--- src/rtl/alu_rs_scheduler.sv ---
// Reservation station and issue scheduler for the shared combinational ALU.
// Buffers decoded ALU ops, snoops the CDB for missing operands, and each cycle
// sends the lowest-index ready entry to the ALU. The ALU result is held in an
// output register until the CDB arbiter acknowledges it.
//
// Ports:
//   clk, rst (sync, active-high), rdy (low = freeze), flush (drop everything)
//   in_*      : insert request (op, dest tag, operand values/producer tags/valid bits)
//   full      : no free entry
//   cdb_*     : CDB broadcast used for operand wakeup
//   alu_*     : combinational ALU request/operands, result and accept back
//   out_*     : held result (valid, tag, data) and arbiter acknowledge
module alu_rs_scheduler #(
  parameter int unsigned ENTRIES = 8,
  parameter int unsigned TAG_W   = 4,
  parameter int unsigned OP_W    = 4
) (
  input  logic             clk,
  input  logic             rst,
  input  logic             rdy,
  input  logic             flush,
  input  logic             in_valid,
  input  logic [OP_W-1:0]  in_op,
  input  logic [TAG_W-1:0] in_tag,
  input  logic [31:0]      in_lv,
  input  logic [31:0]      in_rv,
  input  logic [TAG_W-1:0] in_lq,
  input  logic [TAG_W-1:0] in_rq,
  input  logic             in_lrdy,
  input  logic             in_rrdy,
  output logic             full,
  input  logic             cdb_valid,
  input  logic [TAG_W-1:0] cdb_tag,
  input  logic [31:0]      cdb_data,
  output logic             alu_ready,
  output logic [OP_W-1:0]  alu_op,
  output logic [31:0]      alu_lv,
  output logic [31:0]      alu_rv,
  input  logic [31:0]      alu_result,
  input  logic             alu_success,
  output logic             out_valid,
  output logic [TAG_W-1:0] out_tag,
  output logic [31:0]      out_data,
  input  logic             out_ack
);
  localparam int unsigned IdxW = $clog2(ENTRIES);

  logic [ENTRIES-1:0] busy_q, busy_d, lrdy_q, lrdy_d, rrdy_q, rrdy_d;
  logic [OP_W-1:0]    op_q  [ENTRIES];
  logic [OP_W-1:0]    op_d  [ENTRIES];
  logic [TAG_W-1:0]   tag_q [ENTRIES];
  logic [TAG_W-1:0]   tag_d [ENTRIES];
  logic [TAG_W-1:0]   lq_q  [ENTRIES];
  logic [TAG_W-1:0]   lq_d  [ENTRIES];
  logic [TAG_W-1:0]   rq_q  [ENTRIES];
  logic [TAG_W-1:0]   rq_d  [ENTRIES];
  logic [31:0]        lv_q  [ENTRIES];
  logic [31:0]        lv_d  [ENTRIES];
  logic [31:0]        rv_q  [ENTRIES];
  logic [31:0]        rv_d  [ENTRIES];

  logic             out_valid_q, out_valid_d;
  logic [TAG_W-1:0] out_tag_q, out_tag_d;
  logic [31:0]      out_data_q, out_data_d;

  logic [ENTRIES-1:0] entry_ready;
  logic [IdxW-1:0]    free_idx, sel_idx;
  logic               sel_found, dispatch, insert, lhit, rhit;

  // The ALU accept is tied to our own request by protocol; nothing to recover from.
  logic unused_alu_success;
  assign unused_alu_success = alu_success;

  // Only registered state decides eligibility: no same-cycle bypass to the ALU.
  assign entry_ready = busy_q & lrdy_q & rrdy_q;
  assign full        = &busy_q;

  // Descending scan so the last hit is the lowest index.
  always_comb begin
    free_idx  = '0;
    sel_idx   = '0;
    sel_found = 1'b0;
    for (int i = ENTRIES - 1; i >= 0; i--) begin
      if (!busy_q[i]) free_idx = IdxW'(i);
      if (entry_ready[i]) begin
        sel_idx   = IdxW'(i);
        sel_found = 1'b1;
      end
    end
  end

  assign dispatch  = rdy & ~rst & ~flush & sel_found & (~out_valid_q | out_ack);
  assign insert    = rdy & ~flush & in_valid & ~full;
  assign lhit      = ~in_lrdy & cdb_valid & (cdb_tag == in_lq);
  assign rhit      = ~in_rrdy & cdb_valid & (cdb_tag == in_rq);

  assign alu_ready = dispatch;
  assign alu_op    = dispatch ? op_q[sel_idx] : '0;
  assign alu_lv    = dispatch ? lv_q[sel_idx] : '0;
  assign alu_rv    = dispatch ? rv_q[sel_idx] : '0;

  assign out_valid = out_valid_q;
  assign out_tag   = out_tag_q;
  assign out_data  = out_data_q;

  // Entry next state. Wakeup only touches busy entries and insert only a free
  // one, so the two never collide; a dispatched entry has no waiting operand.
  always_comb begin
    busy_d = busy_q;
    lrdy_d = lrdy_q;
    rrdy_d = rrdy_q;
    op_d   = op_q;
    tag_d  = tag_q;
    lq_d   = lq_q;
    rq_d   = rq_q;
    lv_d   = lv_q;
    rv_d   = rv_q;
    if (rdy) begin
      if (flush) begin
        busy_d = '0;
      end else begin
        for (int i = 0; i < ENTRIES; i++) begin
          if (busy_q[i] && cdb_valid) begin
            if (!lrdy_q[i] && lq_q[i] == cdb_tag) begin
              lrdy_d[i] = 1'b1;
              lv_d[i]   = cdb_data;
            end
            if (!rrdy_q[i] && rq_q[i] == cdb_tag) begin
              rrdy_d[i] = 1'b1;
              rv_d[i]   = cdb_data;
            end
          end
        end
        if (dispatch) busy_d[sel_idx] = 1'b0;
        if (insert) begin
          busy_d[free_idx] = 1'b1;
          op_d[free_idx]   = in_op;
          tag_d[free_idx]  = in_tag;
          lq_d[free_idx]   = in_lq;
          rq_d[free_idx]   = in_rq;
          lrdy_d[free_idx] = in_lrdy | lhit;
          rrdy_d[free_idx] = in_rrdy | rhit;
          lv_d[free_idx]   = lhit ? cdb_data : in_lv;
          rv_d[free_idx]   = rhit ? cdb_data : in_rv;
        end
      end
    end
  end

  // Output register: a new result replaces an acked one in the same cycle.
  always_comb begin
    out_valid_d = out_valid_q;
    out_tag_d   = out_tag_q;
    out_data_d  = out_data_q;
    if (rdy) begin
      if (flush) begin
        out_valid_d = 1'b0;
      end else if (dispatch) begin
        out_valid_d = 1'b1;
        out_tag_d   = tag_q[sel_idx];
        out_data_d  = alu_result;
      end else if (out_ack) begin
        out_valid_d = 1'b0;
      end
    end
  end

  always_ff @(posedge clk) begin
    if (rst) begin
      busy_q      <= '0;
      lrdy_q      <= '0;
      rrdy_q      <= '0;
      out_valid_q <= 1'b0;
      out_tag_q   <= '0;
      out_data_q  <= '0;
    end else begin
      busy_q      <= busy_d;
      lrdy_q      <= lrdy_d;
      rrdy_q      <= rrdy_d;
      out_valid_q <= out_valid_d;
      out_tag_q   <= out_tag_d;
      out_data_q  <= out_data_d;
    end
  end

  // Payload is qualified by busy/ready bits, so it needs no reset.
  always_ff @(posedge clk) begin
    op_q  <= op_d;
    tag_q <= tag_d;
    lq_q  <= lq_d;
    rq_q  <= rq_d;
    lv_q  <= lv_d;
    rv_q  <= rv_d;
  end

endmodule
--- config.mk ---
export PLATFORM = ihp-sg13g2
export DESIGN_NAME = alu_rs_scheduler
export DESIGN_NICKNAME = d
export VERILOG_FILES = /design/src/rtl/alu_rs_scheduler.sv
export SDC_FILE = /design/constraint.sdc
export NUM_CORES = 2
export LEC_CHECK = 0
export BUFFER_PORTS_ARGS = -buffer_cell sg13g2_buf_4
export CORE_MARGIN = 20
export CORE_UTILIZATION = 25
export CTS_BUF_LIST = sg13g2_buf_2 sg13g2_buf_4 sg13g2_buf_8
export DETAILED_ROUTE_END_ITERATION = 8
export SLEW_MARGIN = 10
export SYNTH_ARGS = -nofsm -noshare
export SYNTH_HDL_FRONTEND = slang
export SYNTH_SLANG_ARGS = --single-unit
--- constraint.sdc ---
create_clock -name clk -period 1.56 [get_ports clk]
set_clock_uncertainty 0.15 [all_clocks]
set_input_delay 0.078 -clock clk [delete_from_list [all_inputs] [get_ports clk]]
set_output_delay 0.078 -clock clk [all_outputs]
set_load 0.01 [all_outputs]
* Word-level counts from Yosys, hierarchy flattened
Cells that the tools add are included.
** Storage, ports and cells
- Input port bits :: 158
- Word-level logic and storage cells :: 352
- Output and inout bits :: 107
- Flip-flop bits (word level) :: 701
** Cells by class
- Equality and inequality tests :: 18
- Reduce and logical (&&, ||, !) cells :: 49
- Bitwise logic cells :: 27
- Mux-type cells :: 197
- Order comparisons :: 7
** Operators with widths (count)
- 32-bit 2-to-1 mux :: 73
- 256-bit bitwise mux :: 2
- 256-bit 2-to-1 mux :: 2
- 32-bit binary-select mux with 3-bit select :: 2
- 32-bit bitwise mux :: 4
- 32-bit demux with 3-bit select :: 1
- 1-bit 2-to-1 mux :: 77
- 4-bit equality test :: 18
- 8-bit 2-to-1 mux :: 7
- 3-bit 2-to-1 mux :: 16
- 1-bit logical AND :: 27
- 8-bit bitwise AND :: 3
- 4-bit binary-select mux with 3-bit select :: 2
- 4-bit 2-to-1 mux :: 6
- 8-bit bitwise mux :: 2
- 1-bit zero test :: 16
- 4-bit demux with 3-bit select :: 1
- 1-bit bitwise AND :: 11
- 4-bit greater-or-equal comparator, second input constant :: 2
- 3-bit by 4-bit less-than comparator with 1-bit output, second input constant :: 2
- 3-bit NOT with 4-bit output :: 2
- 8-bit NOT :: 1
- 8-bit bitwise OR :: 1
- 8-bit AND reduction :: 1
- 8 further kinds :: 19

* Longest topological paths before layout
- Word-level depth :: 22
- Depth in mapped cells :: 12
- Depth with buffers taken out :: 7

* Worst setup path before layout
Ideal clock, no wire load.
- Path kind :: register to register
- Start point :: register busy_q[3]
- End point :: register lrdy_q[7]
- Arrival time :: 1235 ps
- Path slack :: 37 ps
- Path buffers :: 4
- Stages on the path, launching flop included :: 10
- Setup time :: 138 ps
- Cell sequence :: dfrbpq_1 > buf_16 > nand4_1 > or4_1 > buf_4 > a21oi_2 > buf_8 > o21ai_1 > buf_4 > a221oi_1
** On the way
- Longest elaborated chain between the ends :: 10
- Elaborated cells on any way between the ends :: 14
- Those cells by class :: order compare: 2; mux: 8; bitwise: 2; reduce/logical: 2
** Ends and longest elaborated chain
- start, declared :: RTL line 48 : logic [ENTRIES-1:0] busy_q, busy_d, lrdy_q, lrdy_d, rrdy_q, rrdy_d;
- start signal, assigned :: RTL line 177 : busy_q <= busy_d;
- 3-bit 2-to-1 mux (4 in series) :: RTL line 84 : if (!busy_q[i]) free_idx = IdxW'(i);
- 3-bit by 4-bit less-than comparator with 1-bit output (implied by the code) or 3-bit by 1-bit greater-or-equal comparator with 1-bit output (tied branches) :: RTL line 141 : lrdy_d[free_idx] = in_lrdy | lhit;
- 1-bit logical AND (implied by the code) :: RTL line 141
- 1-bit 2-to-1 mux (implied by the code) :: RTL line 141
- 1-bit demux with 3-bit select :: RTL line 141
- 8-bit bitwise mux :: RTL line 141
- 8-bit 2-to-1 mux (*) :: RTL line 135 : if (insert) begin
- end signal, assigned :: RTL line 178 : lrdy_q <= lrdy_d;
- end, declared :: RTL line 48
Mark *: on every way between the ends. The rest lies on a longest branch, timed or not.
A chain may end at the register's enable or synchronous reset.

* Final worst setup path
- Start point :: register lrdy_q[7]
- End point :: register out_tag_q[1], in the netlist out_tag[1]
** On the way
- Longest elaborated chain between the ends :: 14
- Elaborated cells on any way between the ends :: 25
- Those cells by class :: mux: 19; bitwise: 5; reduce/logical: 1
** Ends and longest elaborated chain
- 8-bit bitwise AND (*) (2 in series) :: RTL line 75 : assign entry_ready = busy_q & lrdy_q & rrdy_q;
- 3-bit 2-to-1 mux (8 in series) :: RTL line 85 : if (entry_ready[i]) begin
- 3-bit NOT with 4-bit output (implied by the code) :: RTL line 160 : out_tag_d = tag_q[sel_idx];
- 4-bit binary-select mux with 3-bit select :: RTL line 160
- 4-bit 2-to-1 mux (implied by the code) (2 in series) :: RTL line 160
- end signal, assigned :: RTL line 181 : out_tag_q <= out_tag_d;
- end, declared :: RTL line 63 : logic [TAG_W-1:0] out_tag_q, out_tag_d;
Mark *: on every way between the ends. The rest lies on a longest branch, timed or not. The select of a mux whose other input is x is not followed.

==> results.toml <==
[yosys]
ys_warn_count = 1
yosys_most_used_dff = "dfrbpq_1"
avgSynthCellArea_um2 = 17.1
seq_area_frac_synth_pct = 49.0
synth-seq-cells = 701
synth_cell_types = 39
synthTopCellsByArea = "dfrbpq_1 49%, a22oi_1 11%, o21ai_1 10%"
syn_area_um2 = 70100
synth_cells = 4100
synth_top_area_share_pct = 49.0
synth_top_area_cell = "dfrbpq_1"

[global_route]
antenna_found_initial = 6
grt_pass1_vias = 38600
grt_first_pass_wirelength_um = 310000
grtUsageTotal_pct = 8.26
grt_max_degree = 17
overflow = 0

[finish]
drive_gt1_share_pct = 20.5
area_growth_syn_to_layout_pct = 40.3
nets = 6192
fin_cells = 6047
final_area_um2 = 98300

[sta]
tightestPinTransition_ns = 0.640
finalHoldViolCount = 0
fin_crit_ns = 2.48
slew_violations = 0
grt_setup_unrepaired = "true"
max_freq_mhz = 404
maxSlewHeadroom_pct = 74.5
fin_ws_ns = -0.917
setup_viol = 589
fin_crit_sh_pct = 159
drv_fanout = 1

[route]
dr.pass1.iters = 6
initialDrtViolationCount = 2673
viasPerCell = 6.39
route.detailed.drc = 0
routed_wl_um = 216000
wl_per_cell_um = 35.8
num_vias = 38600
ant_nets = 0

[placement]
io_buffers = 263
dp.cells = 5573
hpwl_um = 166000
place_area_um2 = 87100
gp_congestion = 0.515

[worst_setup_path]
cp_data_arrival_time_ns = 2.60
worstPathRequired_ns = 1.69
crit_path_end_kind = "flip-flop"
crit_fanout = 4
setup.worst_path.class = "flip-flop to flip-flop"
cp-start-kind = "flip-flop"
reg2reg_depth = 24

[run_status]
violations = "fanout limit, setup timing"
status = "finished with violations"

[floorplanning]
start_util_pct = 25.2
fp.dieH_um = 569
core_area_um2 = 278000
rows = 139
boundaryPins = 265
n_tap_cell = 0
die_area_um2 = 324000
die_w_um = 569

[clock_network]
tritoncts = "built"
cts.sinks = 701
clkLatencyLatePin_ns = 0.42
numCtsBuffers = 106
clockRootBuffer = "buf_8"
clockBufferDepth = 3
clk_pin_slew_ns = 0.04
htreeDepth = 4

[power_and_ir_drop]
vdd_drop_max_mv = 10.9
leakagePower_uw = 12.1
powerDensity_nw_per_um2 = 395

[min_path]
hold_path_class = "input pin to flip-flop"
min_path_cells = 8

[run]
max_cap_violations = 0
worst paths after layout:
path / slack, ns / from / end
max reg2reg: -0.92 / lrdy_q[7] / out_tag[1]
min reg2reg: 0.13 / lv_q[235] / lv_q[235]
max: -0.92 / lrdy_q[7] / out_tag[1]
min: 0.09 / cdb_valid / rrdy_q[6]
metrics by stage:
step | hold WS [ns] | utilization, % | power (µW) | setup TNS (ns) | setup WS (ns)
6_report | 0.0877 | 35.4 | 38900 | -110.03 | -0.917
5_1_grt | 0.0357 | 35.4 | 39800 | -147.45 | -1.15
4_1_cts | 0.0141 | 34.8 | 38800 | -70.79 | -0.913
3_5_place_dp | 0.0920 | 31.3 | 28400 | -133.95 | -0.569
3_3_place_gp | 0.0878 | 31.3 | 28300 | -106.31 | -0.512
2_1_floorplan | 0.0236 | - | 27300 | 0 | 0.0368
cell families after synthesis:
group                     Yosys count  synth area share [%]
AOI/OAI and AO/OA                1724                  25.4
other                               1                0.0104
and+or+nand+nor                   747                  8.39
DFF                               701                  49.0
muxes                             184                  4.77
xor gates and xnor gates           69                  1.43
buffers and inverters             674                  11.0
Yosys cell counts, types with 2 or more instances:
library cell / n
nand3b_1: 2
dfrbpq_1: 701
xor2_1: 27
a22oi_1: 707
nor2_1: 162
nand2b_2: 2
buf_4: 145
buf_2: 179
mux2_1: 184
and4_1: 11
buf_16: 9
and2_1: 13
nor3_1: 18
nor2_2: 2
a221oi_1: 155
a21oi_2: 2
nand2b_1: 25
a21o_1: 12
inv_1: 74
nand3_1: 27
buf_8: 74
o21ai_1: 800
nand2_1: 447
nor4_1: 9
nand4_1: 3
xnor2_1: 42
and3_1: 13
nor2b_1: 4
nor4_2: 3
buf_1: 192
a21oi_1: 48
area by class of cell:
| class | instances | area [µm²] |
|---|---|---|
| Tie cell | 701 | 5090 |
| Clock inverter | 6 | 45.4 |
| Timing Repair Buffer | 1725 | 27400 |
| Clock buffer | 113 | 2670 |
| Sequential cell | 701 | 34400 |
| Multi-Input combinational cell | 2724 | 28300 |
| Antenna cell | 2 | 10.9 |
| Fill cell | 17400 | 180000 |
| Inverter | 75 | 423 |
what timing repair did:
item / CTS / global route
hold endpoints to repair: 681 / 0
cloned: 0 / 0
gates resized for setup: 308 / 152
hold buffers: 185 / 0
setup endpoints to repair: 654 / 648
pin swaps: 185 / 134
setup buffers: 140 / 75
registers in the layout, indices dropped and copies added (netlist names):
register / count
lv_q: 256
rv_q: 256
lq_q: 32
op_q: 32
out_data: 32
rq_q: 32
tag_q: 32
busy_q: 8
lrdy_q: 8
rrdy_q: 8
out_tag: 4
out_valid: 1
routing by layer:
metal | wire (µm) | global-route usage (%) | vias up
Metal4 | 11900 | 0.447 | 45
Metal1 | - | - | 18700
Metal2 | 104000 | 19.1 | 18300
Metal3 | 99200 | 14.0 | 1561
Metal5 | 636 | 0 | -
placed cells by master, fill, tap and decap left out, types with 30 or more instances in the layout:
cell / count
a221oi_1: 155
buf_16: 108
tiehi: 701
o21ai_1: 800
a22oi_1: 707
mux2_1: 184
inv_1: 78
dfrbpq_1: 690
xnor2_1: 42
dlygate4sd3_1: 185
buf_2: 208
a21oi_1: 30
buf_8: 496
nor2_1: 152
nand2_1: 423
buf_1: 507
buf_4: 334
worst max-delay path, stage by stage, from the launching register on:
cell,delay [ns]
dfrbpq_2,0.20
nand3_1,0.12
buf_1,0.10
a221oi_1,0.19
buf_1,0.12
buf_1,0.08
buf_1,0.08
buf_1,0.07
buf_1,0.06
buf_1,0.06
buf_1,0.07
buf_1,0.07
buf_1,0.07
buf_1,0.07
buf_1,0.07
buf_1,0.07
buf_1,0.06
buf_1,0.07
buf_1,0.06
buf_2,0.07
buf_8,0.07
a21o_1,0.12
a22oi_1,0.06
a21o_1,0.13
nand3_1,0.04
power breakdown:
part / switching [µW] / internal [µW] / total (µW)
logic: 1580 / 1350 / 2930
clock network: 4950 / 5350 / 10300
registers: 317 / 25300 / 25600
total: 6840 / 32000 / 38900
Power figures use the tool's default switching activity.
